This design was run with a modified .lib file in place of the original IHP SG13G2 PDK's. Gate delays, capacitances and power were changed (see the excerpt below), so these are not the results of the original IHP SG13G2. The PDK's .lef, .gds and wire RC files are unchanged.

$ cat src/rtl/bus_mailbox_slave.sv
// bus_mailbox_slave
//   Bridge-bus slave with two independent FIFOs that give the host a
//   streaming channel into user logic:
//     H2F (host-to-fabric): bus writes to offset 0 push, fabric pops.
//     F2H (fabric-to-host): fabric pushes, bus reads of offset 0 pop.
//   Offset 1 reads STATUS and writes CTRL. Offsets 2-3 are unmapped.
//
// Ports
//   i_clk, i_rst        clock, asynchronous active-high reset
//   i_addr/i_we/i_data  bus word address, write strobe, write data
//   i_re                bus read strobe
//   o_data/o_ack        registered read data and 1-cycle read acknowledge
//   o_rdata/o_rvalid    H2F head word (fall-through) and not-empty
//   i_rready            fabric pops H2F when o_rvalid & i_rready
//   i_wdata/i_wvalid    F2H fabric push data and strobe
//   o_wready            F2H not full
module bus_mailbox_slave #(
  parameter logic [31:0] ADDRVAL    = 32'hE0000000,
  parameter int          DEPTH_LOG2 = 4
) (
  input  logic        i_clk,
  input  logic        i_rst,
  input  logic [31:0] i_addr,
  input  logic        i_we,
  input  logic [31:0] i_data,
  input  logic        i_re,
  output logic [31:0] o_data,
  output logic        o_ack,
  output logic [31:0] o_rdata,
  output logic        o_rvalid,
  input  logic        i_rready,
  input  logic [31:0] i_wdata,
  input  logic        i_wvalid,
  output logic        o_wready
);

  localparam int DEPTH = 1 << DEPTH_LOG2;
  localparam int PW    = DEPTH_LOG2 + 1;

  logic [31:0] h2f_mem [DEPTH];
  logic [31:0] f2h_mem [DEPTH];

  logic [PW-1:0] h2f_wptr_q, h2f_wptr_d, h2f_rptr_q, h2f_rptr_d;
  logic [PW-1:0] f2h_wptr_q, f2h_wptr_d, f2h_rptr_q, f2h_rptr_d;
  logic          h2f_ovf_q, h2f_ovf_d, f2h_unf_q, f2h_unf_d;
  logic          ack_q, ack_d;
  logic [31:0]   data_q, data_d;

  logic        sel, h2f_push_req, ctrl_wr, f2h_pop_req, stat_rd;
  logic        h2f_full, h2f_empty, f2h_full, f2h_empty;
  logic        flush_h2f, flush_f2h, clr_flags;
  logic        h2f_push, h2f_pop, f2h_push, f2h_pop;
  logic        ovf_evt, unf_evt;
  logic [31:0] status;

  // Full: wrap bits differ and the index bits match.
  function automatic logic ptr_full(input logic [PW-1:0] w, input logic [PW-1:0] r);
    return (w[PW-1] != r[PW-1]) && (w[PW-2:0] == r[PW-2:0]);
  endfunction

  function automatic logic [7:0] ptr_level(input logic [PW-1:0] w, input logic [PW-1:0] r);
    logic [PW-1:0] diff;
    diff = w - r;
    return 8'(diff);
  endfunction

  always_comb begin
    sel          = (i_addr & ~32'h3) == ADDRVAL;
    h2f_push_req = i_we & sel & (i_addr[1:0] == 2'd0);
    ctrl_wr      = i_we & sel & (i_addr[1:0] == 2'd1);
    f2h_pop_req  = i_re & sel & (i_addr[1:0] == 2'd0);
    stat_rd      = i_re & sel & (i_addr[1:0] == 2'd1);

    h2f_full  = ptr_full(h2f_wptr_q, h2f_rptr_q);
    h2f_empty = (h2f_wptr_q == h2f_rptr_q);
    f2h_full  = ptr_full(f2h_wptr_q, f2h_rptr_q);
    f2h_empty = (f2h_wptr_q == f2h_rptr_q);

    flush_h2f = ctrl_wr & i_data[0];
    flush_f2h = ctrl_wr & i_data[1];
    clr_flags = ctrl_wr & i_data[2];

    // Fullness/emptiness come from pre-edge state: a same-cycle pop never
    // rescues a push to a full FIFO, and a push never feeds a pop on empty.
    // A flush swallows a same-cycle push without raising overflow.
    h2f_push = h2f_push_req & ~h2f_full & ~flush_h2f;
    ovf_evt  = h2f_push_req &  h2f_full & ~flush_h2f;
    h2f_pop  = ~h2f_empty & i_rready;
    f2h_push = i_wvalid & ~f2h_full & ~flush_f2h;
    f2h_pop  = f2h_pop_req & ~f2h_empty;
    unf_evt  = f2h_pop_req &  f2h_empty;

    h2f_wptr_d = h2f_wptr_q + PW'(h2f_push);
    h2f_rptr_d = h2f_rptr_q + PW'(h2f_pop);
    if (flush_h2f) begin
      h2f_wptr_d = '0;
      h2f_rptr_d = '0;
    end
    f2h_wptr_d = f2h_wptr_q + PW'(f2h_push);
    f2h_rptr_d = f2h_rptr_q + PW'(f2h_pop);
    if (flush_f2h) begin
      f2h_wptr_d = '0;
      f2h_rptr_d = '0;
    end

    // A new error event beats a same-cycle clear.
    h2f_ovf_d = ovf_evt | (h2f_ovf_q & ~clr_flags);
    f2h_unf_d = unf_evt | (f2h_unf_q & ~clr_flags);

    status        = '0;
    status[7:0]   = ptr_level(h2f_wptr_q, h2f_rptr_q);
    status[15:8]  = ptr_level(f2h_wptr_q, f2h_rptr_q);
    status[16]    = h2f_full;
    status[17]    = f2h_empty;
    status[24]    = h2f_ovf_q;
    status[25]    = f2h_unf_q;

    // o_data is zero whenever no ack is presented.
    ack_d  = f2h_pop_req | stat_rd;
    data_d = '0;
    if (f2h_pop)
      data_d = f2h_mem[f2h_rptr_q[PW-2:0]];
    else if (stat_rd)
      data_d = status;
  end

  always_ff @(posedge i_clk or posedge i_rst) begin
    if (i_rst) begin
      h2f_wptr_q <= '0;
      h2f_rptr_q <= '0;
      f2h_wptr_q <= '0;
      f2h_rptr_q <= '0;
      h2f_ovf_q  <= 1'b0;
      f2h_unf_q  <= 1'b0;
      ack_q      <= 1'b0;
      data_q     <= '0;
    end else begin
      h2f_wptr_q <= h2f_wptr_d;
      h2f_rptr_q <= h2f_rptr_d;
      f2h_wptr_q <= f2h_wptr_d;
      f2h_rptr_q <= f2h_rptr_d;
      h2f_ovf_q  <= h2f_ovf_d;
      f2h_unf_q  <= f2h_unf_d;
      ack_q      <= ack_d;
      data_q     <= data_d;
    end
  end

  // Storage carries no reset; the pointers alone define contents.
  always_ff @(posedge i_clk) begin
    if (h2f_push) h2f_mem[h2f_wptr_q[PW-2:0]] <= i_data;
    if (f2h_push) f2h_mem[f2h_wptr_q[PW-2:0]] <= i_wdata;
  end

  assign o_ack    = ack_q;
  assign o_data   = data_q;
  assign o_rdata  = h2f_mem[h2f_rptr_q[PW-2:0]];
  assign o_rvalid = ~h2f_empty;
  assign o_wready = ~f2h_full;

endmodule
$ cat config.mk
export PLATFORM = ihp-sg13g2
export DESIGN_NAME = bus_mailbox_slave
export DESIGN_NICKNAME = d
export VERILOG_FILES = /design/src/rtl/bus_mailbox_slave.sv
export SDC_FILE = /design/constraint.sdc
export NUM_CORES = 1
export LEC_CHECK = 0
export BUFFER_PORTS_ARGS = -buffer_cell sg13g2_buf_2
export CAP_MARGIN = 10
export CORE_ASPECT_RATIO = 1.2
export CORE_MARGIN = 25
export CORE_UTILIZATION = 55
export DETAILED_ROUTE_END_ITERATION = 8
export GPL_TIMING_DRIVEN = 0
export LIB_FILES = /design/modified/sg13g2_stdcell_typ_1p20V_25C.lib
export PLACE_DENSITY = 0.78
export SLEW_MARGIN = 10
export SYNTH_ARGS = -nofsm -noshare
export SYNTH_HDL_FRONTEND = slang
export SYNTH_SLANG_ARGS = --single-unit
$ cat constraint.sdc
create_clock -name i_clk -period 1.3 [get_ports i_clk]
set_input_delay 0.065 -clock i_clk [delete_from_list [all_inputs] [get_ports i_clk]]
set_output_delay 0.065 -clock i_clk [all_outputs]
set_load 0.01 [all_outputs]
$ cat ihp-sg13g2_excerpts/config.mk
# Some lines of ihp-sg13g2/config.mk
# The design's config.mk overrides what is set with ?=.
export DONT_USE_CELLS += \
sg13g2_lgcp_1 \
sg13g2_sighold \
sg13g2_slgcp_1 \
sg13g2_dfrbp_2
export CORE_MARGIN ?= 17.5
export PLACE_DENSITY ?= 0.65
export MIN_ROUTING_LAYER    ?= Metal2
export MAX_ROUTING_LAYER    ?= Metal5
$ cat ihp-sg13g2_excerpts/tech.lef
# Some lines of ihp-sg13g2/lef/sg13g2_tech.lef
LAYER Metal1
  TYPE ROUTING ;
  DIRECTION HORIZONTAL ;
  PITCH 0.42 ;
  WIDTH 0.16 ;
END Metal1
LAYER Metal2
  TYPE ROUTING ;
  DIRECTION VERTICAL ;
  PITCH 0.48 ;
  WIDTH 0.20 ;
END Metal2
LAYER Metal3
  TYPE ROUTING ;
  DIRECTION HORIZONTAL ;
  PITCH 0.42 ;
  WIDTH 0.20 ;
END Metal3
LAYER Metal4
  TYPE ROUTING ;
  DIRECTION VERTICAL ;
  PITCH 0.48 ;
  WIDTH 0.20 ;
END Metal4
LAYER Metal5
  TYPE ROUTING ;
  DIRECTION HORIZONTAL ;
  PITCH 0.42 ;
  WIDTH 0.20 ;
END Metal5
# Some lines of ihp-sg13g2/lef/sg13g2_stdcell.lef
SITE CoreSite
  CLASS CORE ;
  SIZE 0.48 BY 3.78 ;
END CoreSite
$ cat ihp-sg13g2_excerpts/setRC.tcl
# Some lines of ihp-sg13g2/setRC.tcl
# Resistance in kohm and capacitance in pF, per um of wire. Final timing uses extracted values instead.
set_layer_rc -layer Metal2 -resistance 2.53519E-03 -capacitance 1.69121E-04
set_layer_rc -layer Metal3 -resistance 1.54329E-03 -capacitance 1.82832E-04
set_layer_rc -layer Metal4 -resistance 6.31424E-04 -capacitance 1.66454E-04
set_layer_rc -layer Metal5 -resistance 6.84051E-04 -capacitance 8.57431E-05
set_wire_rc -signal -resistance 2.07259E-03 -capacitance 1.73072E-04
set_wire_rc -clock -resistance 2.48603E-03 -capacitance 1.44812E-04
$ cat ihp-sg13g2_excerpts/modified/cells.lib
/* modified .lib: these are not the original PDK's values */
/* An excerpt, not the whole library; the values are the modified ones that the flow read. It holds,
   for a selection of cell families, the type with the most instances after synthesis of run 1. It
   also covers part of the worst setup path after synthesis of run 1. Delay tables are given for
   some arcs of that path, cut to the rows and columns near its slews and loads. Of an arc's
   conditions, only those that set its delay on the path are kept. The other tables are samples, cut
   to their first index points. Other cells, attributes and tables are omitted. */
/* /design/modified/sg13g2_stdcell_typ_1p20V_25C.lib (modified) */
library (sg13g2_stdcell_typ_1p20V_25C) {
  delay_model : table_lookup;
  capacitive_load_unit (1,pf);
  leakage_power_unit : "1pW";
  time_unit : "1ns";
  voltage_unit : "1V";
  input_threshold_pct_fall : 50;
  input_threshold_pct_rise : 50;
  nom_voltage : 1.2;
  output_threshold_pct_fall : 50;
  output_threshold_pct_rise : 50;
  slew_lower_threshold_pct_fall : 20;
  slew_lower_threshold_pct_rise : 20;
  slew_upper_threshold_pct_fall : 80;
  slew_upper_threshold_pct_rise : 80;
  power_lut_template (POWER_7x7ds1) {
    variable_1 : input_transition_time;
    variable_2 : total_output_net_capacitance;
  }
  lu_table_template (TIMING_DELAY_7x7ds1) {
    variable_1 : input_net_transition;
    variable_2 : total_output_net_capacitance;
  }
  power_lut_template (passive_POWER_7x1ds1) {
    variable_1 : input_transition_time;
  }
  cell (sg13g2_a21o_1) {
    area : 12.7008;
    pin (X) {
      direction : "output";
      function : "((A1*A2)+B1)";
      max_capacitance : 0.3;
      timing () {
        related_pin : "A2";
        timing_sense : positive_unate;
        timing_type : combinational;
        when : "!B1";
        cell_fall (TIMING_DELAY_7x7ds1) {
          index_1 ("0.0186, 0.0966");
          index_2 ("0.001, 0.0234");
          values ( \
            "0.14178, 0.232697", \
            "0.185844, 0.277688" \
          );
        }
      }
    }
    pin (A1) {
      direction : "input";
      capacitance : 0.00236429;
    }
    pin (A2) {
      direction : "input";
      capacitance : 0.00244239;
    }
    pin (B1) {
      direction : "input";
      capacitance : 0.00228952;
    }
  }
  cell (sg13g2_a21oi_1) {
    area : 9.072;
    cell_leakage_power : 279.324;
    pin (Y) {
      direction : "output";
      function : "!((A1*A2)+B1)";
      max_capacitance : 0.3;
    }
    pin (A1) {
      direction : "input";
      capacitance : 0.00262211;
    }
    pin (A2) {
      direction : "input";
      capacitance : 0.00265306;
    }
    pin (B1) {
      direction : "input";
      capacitance : 0.00250411;
    }
  }
  cell (sg13g2_and2_1) {
    area : 9.072;
    cell_leakage_power : 265.587;
    pin (X) {
      direction : "output";
      function : "(A*B)";
      max_capacitance : 0.3;
      timing () {
        related_pin : "A";
        timing_sense : positive_unate;
        timing_type : combinational;
        cell_rise (TIMING_DELAY_7x7ds1) {
          index_1 ("0.0186, 0.0966");
          index_2 ("0.001, 0.0234");
          values ( \
            "0.0941424, 0.191816", \
            "0.139852, 0.238908" \
          );
        }
      }
    }
    pin (A) {
      direction : "input";
      capacitance : 0.00249171;
    }
    pin (B) {
      direction : "input";
      capacitance : 0.0024854;
    }
  }
  cell (sg13g2_buf_1) {
    area : 7.2576;
    cell_leakage_power : 185.333;
    pin (X) {
      direction : "output";
      function : "A";
      max_capacitance : 0.3;
      internal_power () {
        related_pin : "A";
        rise_power (POWER_7x7ds1) {
          index_1 ("0.0186, 0.0966, 0.174");
          index_2 ("0.001, 0.0234, 0.039");
          values ( \
            "0.00897164, 0.00961534, 0.00959881", \
            "0.00854559, 0.0090732, 0.00919378", \
            "0.00860523, 0.00899228, 0.00900582" \
          );
        }
      }
    }
    pin (A) {
      direction : "input";
      capacitance : 0.00174281;
    }
  }
  cell (sg13g2_buf_16) {
    area : 45.36;
    pin (X) {
      direction : "output";
      function : "A";
      max_capacitance : 4.8;
      timing () {
        related_pin : "A";
        timing_sense : positive_unate;
        timing_type : combinational;
        cell_rise (TIMING_DELAY_7x7ds1) {
          index_1 ("0.0186, 0.0966");
          index_2 ("0.001, 0.3744, 0.624");
          values ( \
            "0.0486936, 0.11305, 0.151383", \
            "0.0814407, 0.146835, 0.185087" \
          );
        }
      }
    }
    pin (A) {
      direction : "input";
      capacitance : 0.0131284;
    }
  }
  cell (sg13g2_dfrbpq_1) {
    area : 48.9888;
    cell_leakage_power : 735.143;
    pin (Q) {
      direction : "output";
      function : "IQ";
      max_capacitance : 0.3;
      timing () {
        related_pin : "CLK";
        timing_sense : non_unate;
        timing_type : rising_edge;
        cell_rise (TIMING_DELAY_7x7ds1) {
          index_1 ("0.0186, 0.0966");
          index_2 ("0.001, 0.0234");
          values ( \
            "0.15006, 0.212694", \
            "0.186128, 0.249314" \
          );
        }
      }
    }
    pin (CLK) {
      direction : "input";
      capacitance : 0.00246502;
      internal_power () {
        rise_power (passive_POWER_7x1ds1) {
          index_1 ("0.0186, 0.0966");
          values ( \
            "0.0128143, 0.0123662" \
          );
        }
      }
    }
    pin (D) {
      direction : "input";
      capacitance : 0.00126346;
    }
    pin (RESET_B) {
      direction : "input";
      capacitance : 0.00452713;
    }
    ff (IQ,IQN) {
      clear : "RESET_B'";
      clocked_on : "CLK";
      next_state : "D";
    }
  }
  cell (sg13g2_inv_1) {
    area : 5.4432;
    cell_leakage_power : 87.5744;
    pin (Y) {
      direction : "output";
      function : "!(A)";
      max_capacitance : 0.3;
      timing () {
        related_pin : "A";
        timing_sense : negative_unate;
        timing_type : combinational;
        cell_rise (TIMING_DELAY_7x7ds1) {
          index_1 ("0.0186, 0.0966");
          index_2 ("0.001, 0.0234");
          values ( \
            "0.0176856, 0.0730113", \
            "0.0342567, 0.109546" \
          );
        }
      }
    }
    pin (A) {
      direction : "input";
      capacitance : 0.0028101;
    }
  }
  cell (sg13g2_mux2_1) {
    area : 18.144;
    cell_leakage_power : 403.996;
    pin (X) {
      direction : "output";
      function : "(!S*A0)+(S*A1)";
      max_capacitance : 0.3;
      internal_power () {
        related_pin : "S";
        rise_power (POWER_7x7ds1) {
          index_1 ("0.0186, 0.0966");
          index_2 ("0.001, 0.0234, 0.039");
          values ( \
            "0.00934907, 0.00974109, 0.00976942", \
            "0.00925499, 0.00962713, 0.00968728" \
          );
        }
      }
    }
    pin (A0) {
      direction : "input";
      capacitance : 0.00275274;
    }
    pin (A1) {
      direction : "input";
      capacitance : 0.00285576;
    }
    pin (S) {
      direction : "input";
      capacitance : 0.00499981;
    }
  }
  cell (sg13g2_mux2_2) {
    area : 19.9584;
    pin (X) {
      direction : "output";
      function : "(!S*A0)+(S*A1)";
      max_capacitance : 0.6;
      timing () {
        related_pin : "S";
        timing_sense : positive_unate;
        timing_type : combinational;
        when : "(!A0 * A1)";
        cell_fall (TIMING_DELAY_7x7ds1) {
          index_1 ("0.0186, 0.0966");
          index_2 ("0.001, 0.0468");
          values ( \
            "0.129359, 0.208098", \
            "0.16078, 0.239513" \
          );
        }
      }
    }
    pin (A0) {
      direction : "input";
      capacitance : 0.00274436;
    }
    pin (A1) {
      direction : "input";
      capacitance : 0.00284652;
    }
    pin (S) {
      direction : "input";
      capacitance : 0.00499176;
    }
  }
  cell (sg13g2_nand2_1) {
    area : 7.2576;
    cell_leakage_power : 90.1826;
    pin (Y) {
      direction : "output";
      function : "!(A*B)";
      max_capacitance : 0.3;
      timing () {
        related_pin : "A";
        timing_sense : negative_unate;
        timing_type : combinational;
        cell_rise (TIMING_DELAY_7x7ds1) {
          index_1 ("0.0186, 0.0966");
          index_2 ("0.001, 0.0234, 0.039");
          values ( \
            "0.0258985, 0.0990207, 0.148309", \
            "0.0498244, 0.147645, 0.198692" \
          );
        }
      }
    }
    pin (A) {
      direction : "input";
      capacitance : 0.00274163;
    }
    pin (B) {
      direction : "input";
      capacitance : 0.00282921;
    }
  }
  cell (sg13g2_nor2b_1) {
    area : 9.072;
    cell_leakage_power : 316.527;
    pin (Y) {
      direction : "output";
      function : "!(A+!B_N)";
      max_capacitance : 0.3;
    }
    pin (A) {
      direction : "input";
      capacitance : 0.00236802;
    }
    pin (B_N) {
      direction : "input";
      capacitance : 0.0018354;
    }
  }
  cell (sg13g2_nor4_2) {
    area : 21.7728;
    pin (Y) {
      direction : "output";
      function : "!(A+B+C+D)";
      max_capacitance : 0.6;
      timing () {
        related_pin : "A";
        timing_sense : negative_unate;
        timing_type : combinational;
        cell_fall (TIMING_DELAY_7x7ds1) {
          index_1 ("0.0966, 0.174");
          index_2 ("0.001, 0.0468");
          values ( \
            "0.0484976, 0.104261", \
            "0.064838, 0.134107" \
          );
        }
      }
    }
    pin (A) {
      direction : "input";
      capacitance : 0.00466469;
    }
    pin (B) {
      direction : "input";
      capacitance : 0.0046309;
    }
    pin (C) {
      direction : "input";
      capacitance : 0.00459437;
    }
    pin (D) {
      direction : "input";
      capacitance : 0.00448252;
    }
  }
  cell (sg13g2_o21ai_1) {
    area : 9.072;
    cell_leakage_power : 169.698;
    pin (Y) {
      direction : "output";
      function : "!((A1+A2)*B1)";
      max_capacitance : 0.3;
      timing () {
        related_pin : "A1";
        timing_sense : negative_unate;
        timing_type : combinational;
        cell_rise (TIMING_DELAY_7x7ds1) {
          index_1 ("0.0186, 0.0966");
          index_2 ("0.001, 0.0234, 0.039");
          values ( \
            "0.0909044, 0.304133, 0.450138", \
            "0.129674, 0.348204, 0.494594" \
          );
        }
      }
    }
    pin (A1) {
      direction : "input";
      capacitance : 0.00259609;
    }
    pin (A2) {
      direction : "input";
      capacitance : 0.00257226;
    }
    pin (B1) {
      direction : "input";
      capacitance : 0.00247142;
    }
  }
  cell (sg13g2_or4_2) {
    area : 16.3296;
    cell_leakage_power : 212.606;
    pin (X) {
      direction : "output";
      function : "(A+B+C+D)";
      max_capacitance : 0.6;
      timing () {
        related_pin : "B";
        timing_sense : positive_unate;
        timing_type : combinational;
        cell_fall (TIMING_DELAY_7x7ds1) {
          index_1 ("0.0186, 0.0966");
          index_2 ("0.001, 0.0468, 0.078");
          values ( \
            "0.206319, 0.302257, 0.343416", \
            "0.230464, 0.326341, 0.367322" \
          );
        }
      }
    }
    pin (A) {
      direction : "input";
      capacitance : 0.00220841;
    }
    pin (B) {
      direction : "input";
      capacitance : 0.00214581;
    }
    pin (C) {
      direction : "input";
      capacitance : 0.00211861;
    }
    pin (D) {
      direction : "input";
      capacitance : 0.00204513;
    }
  }
  cell (sg13g2_tiehi) {
    area : 7.2576;
    cell_leakage_power : 110.906;
    pin (L_HI) {
      direction : "output";
      function : "1";
    }
  }
  cell (sg13g2_xor2_1) {
    area : 14.5152;
    cell_leakage_power : 304.948;
    pin (X) {
      direction : "output";
      function : "(A^B)";
      max_capacitance : 0.3;
      timing () {
        related_pin : "B";
        timing_sense : positive_unate;
        timing_type : combinational;
        when : "!A";
        cell_rise (TIMING_DELAY_7x7ds1) {
          index_1 ("0.0186, 0.0966");
          index_2 ("0.001, 0.0234");
          values ( \
            "0.0958193, 0.260284", \
            "0.135905, 0.30315" \
          );
        }
      }
    }
    pin (A) {
      direction : "input";
      capacitance : 0.00465367;
    }
    pin (B) {
      direction : "input";
      capacitance : 0.00415984;
    }
  }
}
# results with the modified .lib
Word-level counts from Yosys, hierarchy flattened
Memory sizes are Yosys's and may differ from the RTL's.
Index checks and enable logic that the tools add are counted.
{"block": "totals", "regBits": 55, "out_inout_bits": 67, "ram_bits": 1024, "memories": 2}
{"memory": "f2h_mem", "depth": 16, "word_bits": 32, "read_ports": 1, "rd_clocked_by_memory_dff": 0, "write_ports": 1, "line_no": "41", "text": "logic [31:0] f2h_mem [DEPTH];"}
{"memory": "h2f_mem", "depth": 16, "word_bits": 32, "read_ports": 1, "rd_clocked_by_memory_dff": 0, "write_ports": 1, "line_no": "40", "text": "logic [31:0] h2f_mem [DEPTH];"}
{"block": "classes", "bitwise": 30, "n_reduce_logical": 3, "addsub": 6, "n_mux": 10, "eq_ne": 8}
{"operator": "$mux W32", "n": 1}
{"operator": "$eq A30 B30 Y1 const B", "n": 1}
{"operator": "$mux W26", "n": 1}
{"operator": "$add A5 B1 Y5", "n": 4}
{"operator": "$and A1 B1 Y1", "n": 20}
{"operator": "$mux W5", "n": 4}
{"operator": "$eq A5 B5 Y1", "n": 2}
{"operator": "$sub A5 B5 Y5", "n": 2}
{"operator": "$eq A4 B4 Y1", "n": 2}
{"operator": "$not A1 Y1", "n": 7}
{"operator": "$mux W1", "n": 4}
{"operator": "$or A1 B1 Y1", "n": 3}
{"operator": "$eq A2 B1 Y1 const B", "n": 1}
{"operator": "$logic_and A1 B1 Y1", "n": 2}
{"operator": "$logic_not A2 Y1", "n": 1}
{"operator": "$ne A1 B1 Y1", "n": 2}

Logic depth before layout (Yosys ltp)
Gate-level depths: netlist of run 1.
{"block": "depth", "word_depth": 8, "ltp_mapped": 11}

Least setup slack after synthesis of run 1
OpenSTA, ideal clock, no wires.
{"block": "synth_path", "kind": "reg2reg", "from": "register f2h_wptr_q[1]", "to": "memory f2h_mem[4][11]", "period_less_slack_ns": 1.444, "setup_slack_ns": -0.144, "t_arrival_ns": 1.326, "path_stages_with_launch": 11, "setup_time_ns": 0.118, "required_ns": 1.182, "path_cell_list": "dfrbpq_1 > buf_16 > xor2_1 > nor4_2 > a21o_1 > buf_16 > buf_16 > or4_2 > buf_16 > buf_16 > mux2_2"}
{"block": "synth_between", "elab_chain_cells": 7}
{"item": "start, declared", "line_no": "44", "text": "logic [PW-1:0] f2h_wptr_q, f2h_wptr_d, f2h_rptr_q, f2h_rptr_d;"}
{"item": "start signal, assigned", "line_no": "140", "text": "f2h_wptr_q <= f2h_wptr_d;"}
{"item": "$eq A4 B4 Y1", "line_no": "58", "text": "return (w[PW-1] != r[PW-1]) && (w[PW-2:0] == r[PW-2:0]);"}
{"item": "$logic_and A1 B1 Y1", "line_no": "58"}
{"item": "$not A1 Y1", "line_no": "89", "text": "f2h_push = i_wvalid & ~f2h_full & ~flush_f2h;"}
{"item": "$and A1 B1 Y1 (2 in a row)", "line_no": "89"}
{"item": "$mux W1", "line_no": "152", "text": "if (f2h_push) f2h_mem[f2h_wptr_q[PW-2:0]] <= i_wdata;"}
{"item": "$mux W1 (not written as such)", "line_no": "152"}
{"item": "end, declared", "line_no": "41"}
Parallel ways exist; a longest one is shown, timed or not.

Worst setup path after layout of run 1
{"block": "layout_path", "from": "register f2h_rptr_q[2]", "to": "register data_q[11], in the netlist o_data[11]"}
{"block": "layout_between", "elab_chain_cells": 4, "word_cells_on_any_way": 7}
{"item": "start, declared", "line_no": "44"}
{"item": "start signal, assigned", "line_no": "141", "text": "f2h_rptr_q <= f2h_rptr_d;"}
{"item": "branches (longest 3 deep; another with $sub A5 B5 Y5)"}
{"item": "$mux W32 (*)", "line_no": "121", "text": "if (f2h_pop)"}
{"item": "named net data_d[11]", "line_no": "47", "text": "logic [31:0] data_q, data_d;"}
{"item": "end signal, assigned", "line_no": "145", "text": "data_q <= data_d;"}
{"item": "end, declared", "line_no": "47"}
Mark *: on every way through the listed nets, which the timed path passes.

Cells and area after synthesis of run 1, for the excerpt's cell types
{"lib_cell": "dfrbpq_1", "n": 1079, "area_um2": 52858.9}
{"lib_cell": "mux2_1", "n": 943, "area_um2": 17109.8}
{"lib_cell": "buf_1", "n": 131, "area_um2": 950.7}
{"lib_cell": "mux2_2", "n": 96, "area_um2": 1916.0}
{"lib_cell": "buf_16", "n": 59, "area_um2": 2676.2}
{"lib_cell": "nand2_1", "n": 44, "area_um2": 319.3}
{"lib_cell": "nor2b_1", "n": 37, "area_um2": 335.7}
{"lib_cell": "a21oi_1", "n": 31, "area_um2": 281.2}
{"lib_cell": "o21ai_1", "n": 29, "area_um2": 263.1}
{"lib_cell": "xor2_1", "n": 21, "area_um2": 304.8}
{"lib_cell": "inv_1", "n": 14, "area_um2": 76.2}
{"lib_cell": "or4_2", "n": 9, "area_um2": 147.0}
{"lib_cell": "and2_1", "n": 7, "area_um2": 63.5}
{"lib_cell": "nor4_2", "n": 6, "area_um2": 130.6}
{"lib_cell": "a21o_1", "n": 2, "area_um2": 25.4}
{"lib_cell": "tiehi", "n": 1, "area_um2": 7.3}
{"lib_cell": "types not in the excerpt (20)", "n": 622, "area_um2": 16309.6}
{"lib_cell": "all cells", "n": 3131, "area_um2": 93775.4}

Slew, load and delay along the worst setup path after synthesis of run 1
OpenSTA, ideal clock, no wires.
{"block": "synth_path_start", "kind": "reg2reg", "launch_clock_arrival_ns": 0.0000}
{"lib_cell": "dfrbpq_1", "pins": "CLK to Q", "edge_in_out": "rise to rise", "input_transition_ns": 0.0000, "fanout": 1, "load_pF": 0.0134, "arc_delay_ns": 0.1759}
{"lib_cell": "buf_16", "pins": "A to X", "edge_in_out": "rise to rise", "input_transition_ns": 0.0620, "fanout": 7, "load_pF": 0.0254, "arc_delay_ns": 0.0711}
{"lib_cell": "xor2_1", "pins": "B to X", "edge_in_out": "rise to rise", "input_transition_ns": 0.0194, "fanout": 2, "load_pF": 0.0093, "arc_delay_ns": 0.1574}
{"lib_cell": "nor4_2", "pins": "A to Y", "edge_in_out": "rise to fall", "input_transition_ns": 0.1342, "fanout": 3, "load_pF": 0.0079, "arc_delay_ns": 0.0658}
{"lib_cell": "a21o_1", "pins": "A2 to X", "edge_in_out": "fall to fall", "input_transition_ns": 0.0430, "fanout": 1, "load_pF": 0.0129, "arc_delay_ns": 0.2040}
{"lib_cell": "buf_16", "pins": "A to X", "edge_in_out": "fall to fall", "input_transition_ns": 0.0793, "fanout": 10, "load_pF": 0.0338, "arc_delay_ns": 0.0851}
{"lib_cell": "buf_16", "pins": "A to X", "edge_in_out": "fall to fall", "input_transition_ns": 0.0212, "fanout": 10, "load_pF": 0.0237, "arc_delay_ns": 0.0595}
{"lib_cell": "or4_2", "pins": "B to X", "edge_in_out": "fall to fall", "input_transition_ns": 0.0179, "fanout": 1, "load_pF": 0.0129, "arc_delay_ns": 0.2310}
{"lib_cell": "buf_16", "pins": "A to X", "edge_in_out": "fall to fall", "input_transition_ns": 0.0626, "fanout": 5, "load_pF": 0.0486, "arc_delay_ns": 0.0805}
{"lib_cell": "buf_16", "pins": "A to X", "edge_in_out": "fall to fall", "input_transition_ns": 0.0230, "fanout": 10, "load_pF": 0.0495, "arc_delay_ns": 0.0642}
{"lib_cell": "mux2_2", "pins": "S to X", "edge_in_out": "fall to fall", "input_transition_ns": 0.0220, "fanout": 1, "load_pF": 0.0013, "arc_delay_ns": 0.1312}
{"block": "synth_capture", "t_arrival_ns": 1.3259, "required_ns": 1.1818, "setup_slack_ns": -0.1441}

# results with the modified .lib
==> out/qor.csv, run 1 <==
stage;metric;value;unit
cts;tritoncts;done;
timing;min_period;1.89;ns
cts;path_clk_slew;0.02;ns
power;power_frac_comb;20.6;%
worst_setup_path;arrival;2.00;ns
timing;finalCritPeriodShare;145;%
global_routing;grt_pass1_vias;33500;
floorplan;core;169000;um^2
power;switching_share;14.9;%
cts;clk_latency;0.33;ns
worst_setup_path;crit_fanout;5;
worst_setup_path;path_class;flip-flop to flip-flop;
worst_setup_path;reg2reg_from;f2h_rptr_q[2]$_DFF_PP0_;
global_routing;grt-ovfl-total;0;
routing;totalWireLength;233;mm
floorplan;rows;119;
worst_setup_path;r2r_setup_slack;-0.59;ns
power;p_per_area;1110;nW/um^2
timing;finalHoldViolCount;0;
final_layout;drive_above_1_share;19.8;%
routing;wire_per_inst;46.3;um
power;clockPowerShare;30.9;%
synthesis;synth-seq-cells;1079;
final_layout;fin_nets;5125;
worst_setup_path;end_kind;flip-flop;
status;violations;fanout limit, setup timing;
timing;tightest_slew;0.514;ns
timing;setup_violations;1109;
cts;cts_buffers;184;
routing;drc;0;
final_layout;fin_cells;5033;
global_routing;grt_pass1_wl;301;mm
power;seq_power_share;48.5;%
routing;dr.pass1.iters;5;
hold_path;min_path_type;primary input to flip-flop;
job;max-cap-violations;0;
worst_setup_path;rr_worst_depth;13;
timing;rsz0062_at_grt;true;
floorplan;initial_core_util;55.4;%
timing;drv_fanout;1;
routing;drt_iter0_markers;2516;
synthesis;synthCells;3131;
routing;vias;33500;
global_routing;grt_max_degree;17;
cts;cts-root-buf;buf_16;
place;dp.final_hpwl;149;mm
cts;clkSinkCount;1079;
global_routing;grtUsageTotal;12.7;%
power;p_int;119000;uW
worst_setup_path;reg2reg_to;o_data[11]$_DFF_PP0_;
status;outcome;finished with violations;
final_layout;final_cell_area;126000;um^2
power;netSwitchingPower;20800;uW
worst_setup_path;worst_ep_required_time;1.41;ns
place;placed_cells;4517;
timing;fin_ws;-0.588;ns
place;postPlaceCellArea;105000;um^2
timing;fin_worst_skew;0.0171;ns
floorplan;fp.dieH;502;um
floorplan;num_io_pins;169;
cts;cts_max_level;5;
synthesis;synthesis.area;93800;um^2
worst_setup_path;cp-start-kind;flip-flop;
hold_path;whs_endpoint;h2f_mem[8][2]$_DFFE_PP_;
power;peakVddDrop;16.2;mV
timing;maxSlewViolCount;0;
floorplan;die-area;214000;um^2
synthesis;yosysSeqAreaShare;56.4;%
routing;vias_per_cell;6.65;
hold_path;hold_depth;2;
power;p_leak;7.34;uW
synthesis;yosysWarnings;1;
synthesis;yosysUniqueCellTypes;36;
floorplan;fp.dieW;427;um
routing;final_antenna_net_count;0;
timing;fmax;530;MHz
synthesis;yosys_most_used_dff;dfrbpq_1;
floorplan;nWellTaps;0;
place;gp_congestion;0.497;
cts;cts_buffer_depth;4;
synthesis;avgSynthCellArea;30.0;um^2
final_layout;syn_to_final_growth;34.2;%
global_routing;antenna_found_initial;2;
hold_path;worstHoldStart;i_data[2];
place;numPortBuffers;101;
timing;relSlewSlack;79.5;%
## area by class of cell
class / instances / area (um^2)
plain buffers: 367 / 9920
tie cells: 1024 / 7430
multi-input cells: 1656 / 34000
flip-flops and latches: 1079 / 52900
clock inverters: 1 / 5.44
fillers: 5643 / 43400
repair buffers: 696 / 12900
diodes: 4 / 21.8
clock buffers: 191 / 8660
inverters: 15 / 85.3
## per-layer routing
| layer | track usage, % | vias up | wire, um |
|---|---|---|---|
| Metal1 | - | 15500 | - |
| Metal2 | 32.8 | 16600 | 127000 |
| Metal3 | 18.4 | 1320 | 89500 |
| Metal4 | 0.914 | 21 | 16400 |
| Metal5 | 0 | - | 129 |
## layout by cell type, fill, tap and decap left out, types with 29 or more instances in the layout
cell	n
dlygate4sd3_1	66
o21ai_1	29
buf_1	344
nand2_1	38
buf_8	171
mux2_1	943
buf_2	156
dfrbpq_1	1075
mux4_1	306
buf_16	486
mux2_2	96
tiehi	1024
## power groups by stage
stage / Combinational (uW) / Sequential (uW) / Clock, uW
floorplan: 18000 / 66400 / 0
global placement: 21000 / 67200 / 0
detailed placement: 21900 / 67500 / 0
CTS: 26700 / 67200 / 42800
global route: 29700 / 68000 / 44200
finish: 28700 / 67600 / 43100
## metrics by stage
step                      utilization, %  total power, uW  setup TNS (ns)  hold slack, ns  setup slack [ns]
after global placement              60.8            88200         -525.39           0.252            -0.880
after global routing                74.4           142000         -527.90          0.0201            -0.668
after CTS                           72.1           137000         -303.24          0.0191            -0.497
after detailed placement            61.9            89400         -878.50           0.242             -1.48
final                               74.4           139000         -460.30          0.0740            -0.588
after floorplan                        -            84400          -30.59           0.185           -0.0955
## worst max-delay path by stage
stage / slack [ns] / end / depth (start not counted) / start
final: -0.59 / o_data[11]$_DFF_PP0_ / 13 / f2h_rptr_q[2]$_DFF_PP0_
after global routing: -0.67 / f2h_mem[7][16]$_DFFE_PP_ / 14 / f2h_rptr_q[2]$_DFF_PP0_
after CTS: -0.50 / o_data[12]$_DFF_PP0_ / 9 / f2h_rptr_q[2]$_DFF_PP0_
after detailed placement: -1.48 / o_data[19]$_DFF_PP0_ / 11 / f2h_rptr_q[0]$_DFF_PP0_
after global placement: -0.88 / o_data[12]$_DFF_PP0_ / 7 / f2h_rptr_q[0]$_DFF_PP0_
after floorplan: -0.1 / f2h_mem[11][10]$_DFFE_PP_ / 10 / f2h_rptr_q[2]$_DFF_PP0_
## critical path, stage by stage (launching register included)
cell and delay [ns]:
dfrbpq_1 0.18, buf_8 0.08, buf_2 0.07, buf_8 0.06, buf_16 0.06, buf_16 0.06
buf_16 0.06, buf_16 0.06, buf_2 0.08, mux4_1 0.20, nand2b_1 0.07, a21oi_1 0.20
a21oi_2 0.13, o21ai_1 0.37
## synth_stat cells, types with 11 or more instances
| cell type | n | area share (%) |
|---|---|---|
| a21oi_1 | 31 | 0.30 |
| buf_1 | 131 | 1.0 |
| buf_16 | 59 | 2.9 |
| buf_2 | 51 | 0.49 |
| buf_4 | 35 | 0.54 |
| buf_8 | 101 | 2.5 |
| dfrbpq_1 | 1079 | 56 |
| inv_1 | 14 | 0.081 |
| mux2_1 | 943 | 18 |
| mux2_2 | 96 | 2.0 |
| mux4_1 | 306 | 12 |
| nand2_1 | 44 | 0.34 |
| nand2b_1 | 21 | 0.20 |
| nand3_1 | 15 | 0.15 |
| nand4_1 | 18 | 0.21 |
| nor2_1 | 28 | 0.22 |
| nor2b_1 | 37 | 0.36 |
| nor4_1 | 12 | 0.14 |
| o21ai_1 | 29 | 0.28 |
| xnor2_1 | 11 | 0.17 |
| xor2_1 | 21 | 0.33 |
## cells by family after synthesis
| logic type | after synthesis | share of synthesized area [%] |
|---|---|---|
| compound gates | 62 | 0.608 |
| xor+xnor | 32 | 0.495 |
| buf+inv | 395 | 7.58 |
| flops | 1079 | 56.4 |
| mux | 1345 | 32.7 |
| other cells | 1 | 0.00774 |
| simple gates | 217 | 2.22 |
## what timing repair did
| action | in CTS | in global routing |
|---|---|---|
| hold endpoints to repair | 442 | 0 |
| setup buffers | 163 | 116 |
| gates cloned | 0 | 0 |
| setup endpoints to repair | 1110 | 1112 |
| gates resized for setup | 791 | 289 |
| hold buffers | 66 | 0 |
| pin swaps | 38 | 31 |
## registers in the layout, indices dropped and copies added, names as in the netlist
signal and flops:
o_ack 1, f2h_rptr_q 5, h2f_ovf_q 1, h2f_rptr_q 5, h2f_wptr_q 5, f2h_wptr_q 5, h2f_mem 512, f2h_mem 512
f2h_unf_q 1, o_data 32
Power figures use the tool's default switching activity.
==> run 2: changes to the inputs <==
Settings changed: CORE_UTILIZATION 55 to 58, CTS_BUF_LIST set to sg13g2_buf_4, PLACE_DENSITY 0.78 to 0.79.
Clock period 1.3 ns to 2.4 ns, I/O delays scaled along.
# results with the modified .lib
==> run 2 against run 1 <==
  * The flow finishes with violations (fanout limit)
  * Sequential share of layout area rose by 6.1 points
  * First-iteration DRC count fell by 31%
  * Die area fell by 4.6%
  * Critical path depth fell by 3
  * Core utilization fell by 5.9 points
  * Clock power fell by 74%
  * Via count fell by 9.5%
  * Sequential cell count did not move
  * Clock-buffer cell count rose by 82
  * Non-clock buffer count fell by 249
  * Critical endpoint is now o_data[12]$_DFF_PP0_
  * Largest power group unchanged
==> out/qor.csv, run 2 (synthesis gave the netlist of run 1 again) <==
stage;metric;value;unit
cts;cts-root-buf;buf_4;
routing;wl_metal4;7.06;mm
final_layout;syn_to_final_growth;17.3;%
routing;dr.pass1.iters;5;
global_routing;grt_pass1_vias;32500;
cts;path_clk_slew;0.04;ns
cts;postCtsSetupRepairBufs;0;
power;p_per_area;539;nW/um^2
routing;route.metal3.wl;86.7;mm
timing;tightest_slew;0.591;ns
job;max-cap-violations;0;
floorplan;rows;116;
cts;cts_buffer_depth;4;
final_layout;fillers;6700;
cts;clkSinkCount;1079;
final_layout;regArea;52900;um^2
routing;wire_per_inst;39.2;um
timing;setup_violations;0;
timing;min_period;2.30;ns
timing;maxSlewViolCount;0;
worst_setup_path;end_kind;flip-flop;
worst_setup_path;path_class;flip-flop to flip-flop;
status;violations;fanout limit;
final_layout;multi_input_area;33800;um^2
routing;drc;0;
timing;rsz0062_at_grt;false;
floorplan;nWellTaps;0;
timing;drv_fanout;1;
cts;clk_latency;0.53;ns
timing;fin_worst_skew;0.0261;ns
final_layout;drive_above_1_share;16.3;%
floorplan;num_io_pins;169;
final_layout;fin_nets;4952;
worst_setup_path;arrival;2.58;ns
worst_setup_path;crit_fanout;8;
cts;cts_buffers;260;
global_routing;grt-ovfl-total;0;
global_routing;grt_max_degree;17;
final_layout;post-route-util;68.5;%
final_layout;n_antenna_cell;0;
hold_path;min_path_type;primary input to async pin;
worst_setup_path;worst_ep_required_time;2.69;ns
cts;tritoncts;done;
floorplan;die-area;205000;um^2
timing;relSlewSlack;76.4;%
power;p_leak;7.17;uW
routing;drt_iter0_markers;1730;
floorplan;fp.dieW;417;um
floorplan;core;161000;um^2
timing;finalCritPeriodShare;95.7;%
timing;fin_tns_setup;0;ns
cts;cts_max_level;5;
status;outcome;finished with violations;
floorplan;fp.dieH;490;um
global_routing;antenna_found_initial;2;
place;dp.final_hpwl;148;mm
routing;final_antenna_net_count;0;
global_routing;grtUsageTotal;12.2;%
power;peakVddDrop;6.54;mV
global_routing;grt_pass1_wl;279;mm
timing;whs;0.0732;ns
floorplan;initial_core_util;58.4;%
place;gp_congestion;0.508;
final_layout;final_cell_mix;1079 x dfrbpq_1, 1024 x tiehi, 943 x mux2_1;
final_layout;mostFrequentLayoutCell;dfrbpq_1;
timing;finalHoldViolCount;0;
place;numPortBuffers;101;
routing;vias_per_cell;6.07;
routing;vias;30300;
timing;fmax;435;MHz
routing;metal2Wirelength;102;mm
worst_setup_path;cp-start-kind;flip-flop;
routing;totalWireLength;196;mm
==> run 2: changes by cell type in the layout (fill, tap and decap cells not counted), sizes merged <==
cell	before	now
buf	1185	1014
inv	16	142
antennanp	4	0
dlygate4sd3	66	70
==> run 2: what timing repair did <==
| action | in CTS | in global routing |
|---|---|---|
| endpoints found under the setup margin | 39 | 240 |
| gates resized for setup | 17 | 43 |
| pin swaps | 1 | 1 |
| cloned | 0 | 0 |
| hold endpoints to repair | 734 | 0 |
| hold buffers | 70 | 0 |
==> run 2: layout make-up <==
cell class / instances / area share, %
flip-flops and latches: 1079 / 48.1
multi-input cells: 1656 / 30.7
clock inverters: 127 / 0.660
clock buffers: 273 / 3.60
inverters: 15 / 0.0759
repair buffers: 434 / 3.71
plain buffers: 380 / 6.39
tie cells: 1024 / 6.76
==> run 2: path summary, 6_finish.rpt <==
| path | startpoint | to | slack, ns | depth (start not counted) |
|---|---|---|---|---|
| worst max-delay path | f2h_rptr_q[1]$_DFF_PP0_ | o_data[12]$_DFF_PP0_ | 0.10 | 10 |
| worst min-delay path | i_rst | o_data[31]$_DFF_PP0_ | 0.07 | 3 |
| worst max register to register | f2h_rptr_q[1]$_DFF_PP0_ | o_data[12]$_DFF_PP0_ | 0.10 | 10 |
| worst min register to register | h2f_ovf_q$_DFF_PP0_ | o_data[24]$_DFF_PP0_ | 0.29 | 2 |
| max in group asynchronous | i_rst | o_data[1]$_DFF_PP0_ | 1.62 | 7 |
| min in group i_clk | i_addr[21] | h2f_ovf_q$_DFF_PP0_ | 0.10 | 7 |
==> run 2: where the power goes <==
group	internal [uW]	total, uW	switching, uW
combinational	8260	12000	3720
sequential	34800	36200	1410
clock	6790	11100	4280
==> run 2: metrics by stage <==
| stage | power [uW] | setup slack, ns | instance area, um^2 | cells |
|---|---|---|---|---|
| floorplan | 45600 | 0.940 | 101000 | 4154 |
| CTS | 59200 | 0.00794 | 110000 | 4988 |
| detailed placement | 48300 | -0.227 | 104000 | 4518 |
| global route | 60900 | 0.00200 | 110000 | 4988 |
| finish | 59300 | 0.104 | 110000 | 4988 |
| global placement | 47600 | 0.260 | 102000 | 4255 |
==> run 2: critical path: stages, from the launching register on <==
cell and delay, ns:
dfrbpq_1 0.17, buf_4 0.09, buf_2 0.10, buf_1 0.24, buf_2 0.19, buf_2 0.23
mux4_1 0.14, a21oi_1 0.12, o21ai_1 0.43, nand2b_1 0.14, o21ai_1 0.22
==> run 2: routing by layer <==
layer	share of wire [%]	track usage, %
Metal5	0.044	0
Metal4	3.6	0.656
Metal2	52	29.4
Metal3	44	19.7
==> run 3: changes to the inputs <==
Settings changed: BUFFER_PORTS_ARGS -buffer_cell sg13g2_buf_2 to -buffer_cell sg13g2_buf_4.
# results with the modified .lib
==> run 3 against run 2 <==
  * The run ends with fanout limit, setup timing unresolved
  * Combinational power about the same
  * Via count about the same
  * Sequential power about the same
  * Routed wire length rose by 0.86%
  * Power barely moved
  * Largest cell class unchanged
  * Clock power is essentially flat
  * Maximum frequency decreased by 9.2%
  * First-iteration DRC count decreased by 2.7%
  * Final area rose by 0.50%
  * Critical path depth grew 4
==> out/qor.csv, run 3 (synthesis gave the netlist of run 1 again) <==
stage;metric;value;unit
global_routing;grt_pass1_vias;32500;
cts;path_clk_slew;0.04;ns
global_routing;grtUsageTotal;12.3;%
power;peakVddDrop;7.70;mV
final_layout;mostFrequentLayoutCell;dfrbpq_1;
status;outcome;finished with violations;
routing;totalWireLength;197;mm
global_routing;grt_max_degree;17;
cts;cts_max_level;5;
global_routing;grt-ovfl-total;0;
timing;min_period;2.53;ns
hold_path;hold_depth;7;
power;p_per_area;537;nW/um^2
floorplan;rows;116;
routing;wire_per_inst;39.5;um
timing;relSlewSlack;77.1;%
worst_setup_path;end_kind;flip-flop;
cts;cts_buffers;259;
status;violations;fanout limit, setup timing;
final_layout;fin_nets;4953;
cts;cts_buffer_depth;4;
cts;clkSinkCount;1079;
worst_setup_path;r2r_setup_slack;0.11;ns
cts;tritoncts;done;
timing;tightest_slew;0.575;ns
worst_setup_path;crit_fanout;8;
timing;finalHoldViolCount;0;
final_layout;final_cell_mix;1079 x dfrbpq_1, 1024 x tiehi, 943 x mux2_1;
final_layout;n_antenna_cell;0;
timing;fmax;395;MHz
worst_setup_path;rr_worst_depth;10;
cts;clk_latency;0.55;ns
place;gp_congestion;0.503;
floorplan;core;161000;um^2
worst_setup_path;path_class;primary input to flip-flop;
power;fin_total_pwr;59300;uW
floorplan;nWellTaps;0;
timing;fin_worst_skew;0.0350;ns
worst_setup_path;worst_ep_required_time;2.82;ns
final_layout;syn_to_final_growth;17.9;%
global_routing;grt_pass1_wl;280;mm
place;dp.final_hpwl;149;mm
routing;vias_per_cell;6.07;
timing;setup_violations;149;
job;max-cap-violations;0;
routing;vias;30300;
timing;maxSlewViolCount;0;
timing;fin_ws;-0.130;ns
cts;cts-root-buf;buf_4;
floorplan;initial_core_util;58.4;%
hold_path;min_path_type;primary input to flip-flop;
routing;dr.pass1.iters;5;
global_routing;antenna_found_initial;1;
place;numPortBuffers;101;
floorplan;fp.dieH;490;um
timing;finalCritPeriodShare;105;%
final_layout;drive_above_1_share;16.0;%
floorplan;die-area;205000;um^2
timing;rsz0062_at_grt;false;
worst_setup_path;cp-start-kind;primary input;
floorplan;num_io_pins;169;
routing;drc;0;
timing;drv_fanout;1;
timing;whs;0.0620;ns
routing;final_antenna_net_count;0;
worst_setup_path;arrival;2.95;ns
floorplan;fp.dieW;417;um
power;p_leak;7.14;uW
routing;drt_iter0_markers;1683;
run 3: metrics by stage:
stage | std cells | setup TNS (ns) | worst slack, ns | util [%] | instance area (um^2)
after detailed placement | 4517 | -15.77 | -0.287 | 65.1 | 105000
final | 4989 | -11.00 | -0.130 | 68.8 | 111000
after global placement | 4255 | 0 | 0.299 | 63.9 | 103000
after global routing | 4989 | 0 | 0.00319 | 68.8 | 111000
after CTS | 4987 | 0 | 0.0120 | 68.8 | 110000
after floorplan | 4154 | 0 | 0.940 | - | 101000
run 3: power by group:
group          total (uW)  switching [uW]  internal [uW]
Sequential          36300            1430          34800
Clock               11100            4280           6790
Combinational       12000            3710           8280
Total               59300            9420          49900
run 3: per-layer routing:
layer / track usage, % / wire, um / up-vias
Metal3: 19.4 / 85400 / 607
Metal4: 0.563 / 5910 / 23
Metal2: 29.7 / 104000 / 14400
Metal5: 0.378 / 1680 / -
Metal1: - / - / 15200
run 3: layout make-up:
cell class                      instances  area (um^2)
Tie cell                             1024         7430
Multi-Input combinational cell       1656        33800
Fill cell                            6637        50100
Clock inverter                        126          717
Inverter                               15         83.5
Buffer                                380         7030
Clock buffer                          273         3960
Sequential cell                      1079        52900
Timing Repair Buffer                  436         4630
run 3: path summary, 6_finish.rpt:
check / end / startpoint
min reg2reg: o_data[24]$_DFF_PP0_ / h2f_ovf_q$_DFF_PP0_
max: f2h_mem[1][17]$_DFFE_PP_ / i_addr[22]
max reg2reg: o_data[14]$_DFF_PP0_ / f2h_rptr_q[0]$_DFF_PP0_
min in group asynchronous: o_data[31]$_DFF_PP0_ / i_rst
min: f2h_unf_q$_DFF_PP0_ / i_addr[19]
max in group asynchronous: h2f_rptr_q[4]$_DFF_PP0_ / i_rst
run 3: critical path, cell delays in order:
cell and delay (ns):
dlygate4sd3_1 0.33, buf_4 0.07, nor2_1 0.26, nand4_1 0.18
dlygate4sd3_1 0.37, nor4_2 0.26, nand4_1 0.24, buf_4 0.11
buf_1 0.13, nand2_1 0.07, buf_2 0.15, buf_8 0.10
buf_1 0.31, mux2_1 0.25
run 3: what timing repair did:
action                                  CTS  global route
endpoints found under the hold margin   735             1
endpoints found under the setup margin   37           188
hold buffers                             71             1
resized for setup                        17            30
pin swaps                                 1             3
setup buffers                             0             1
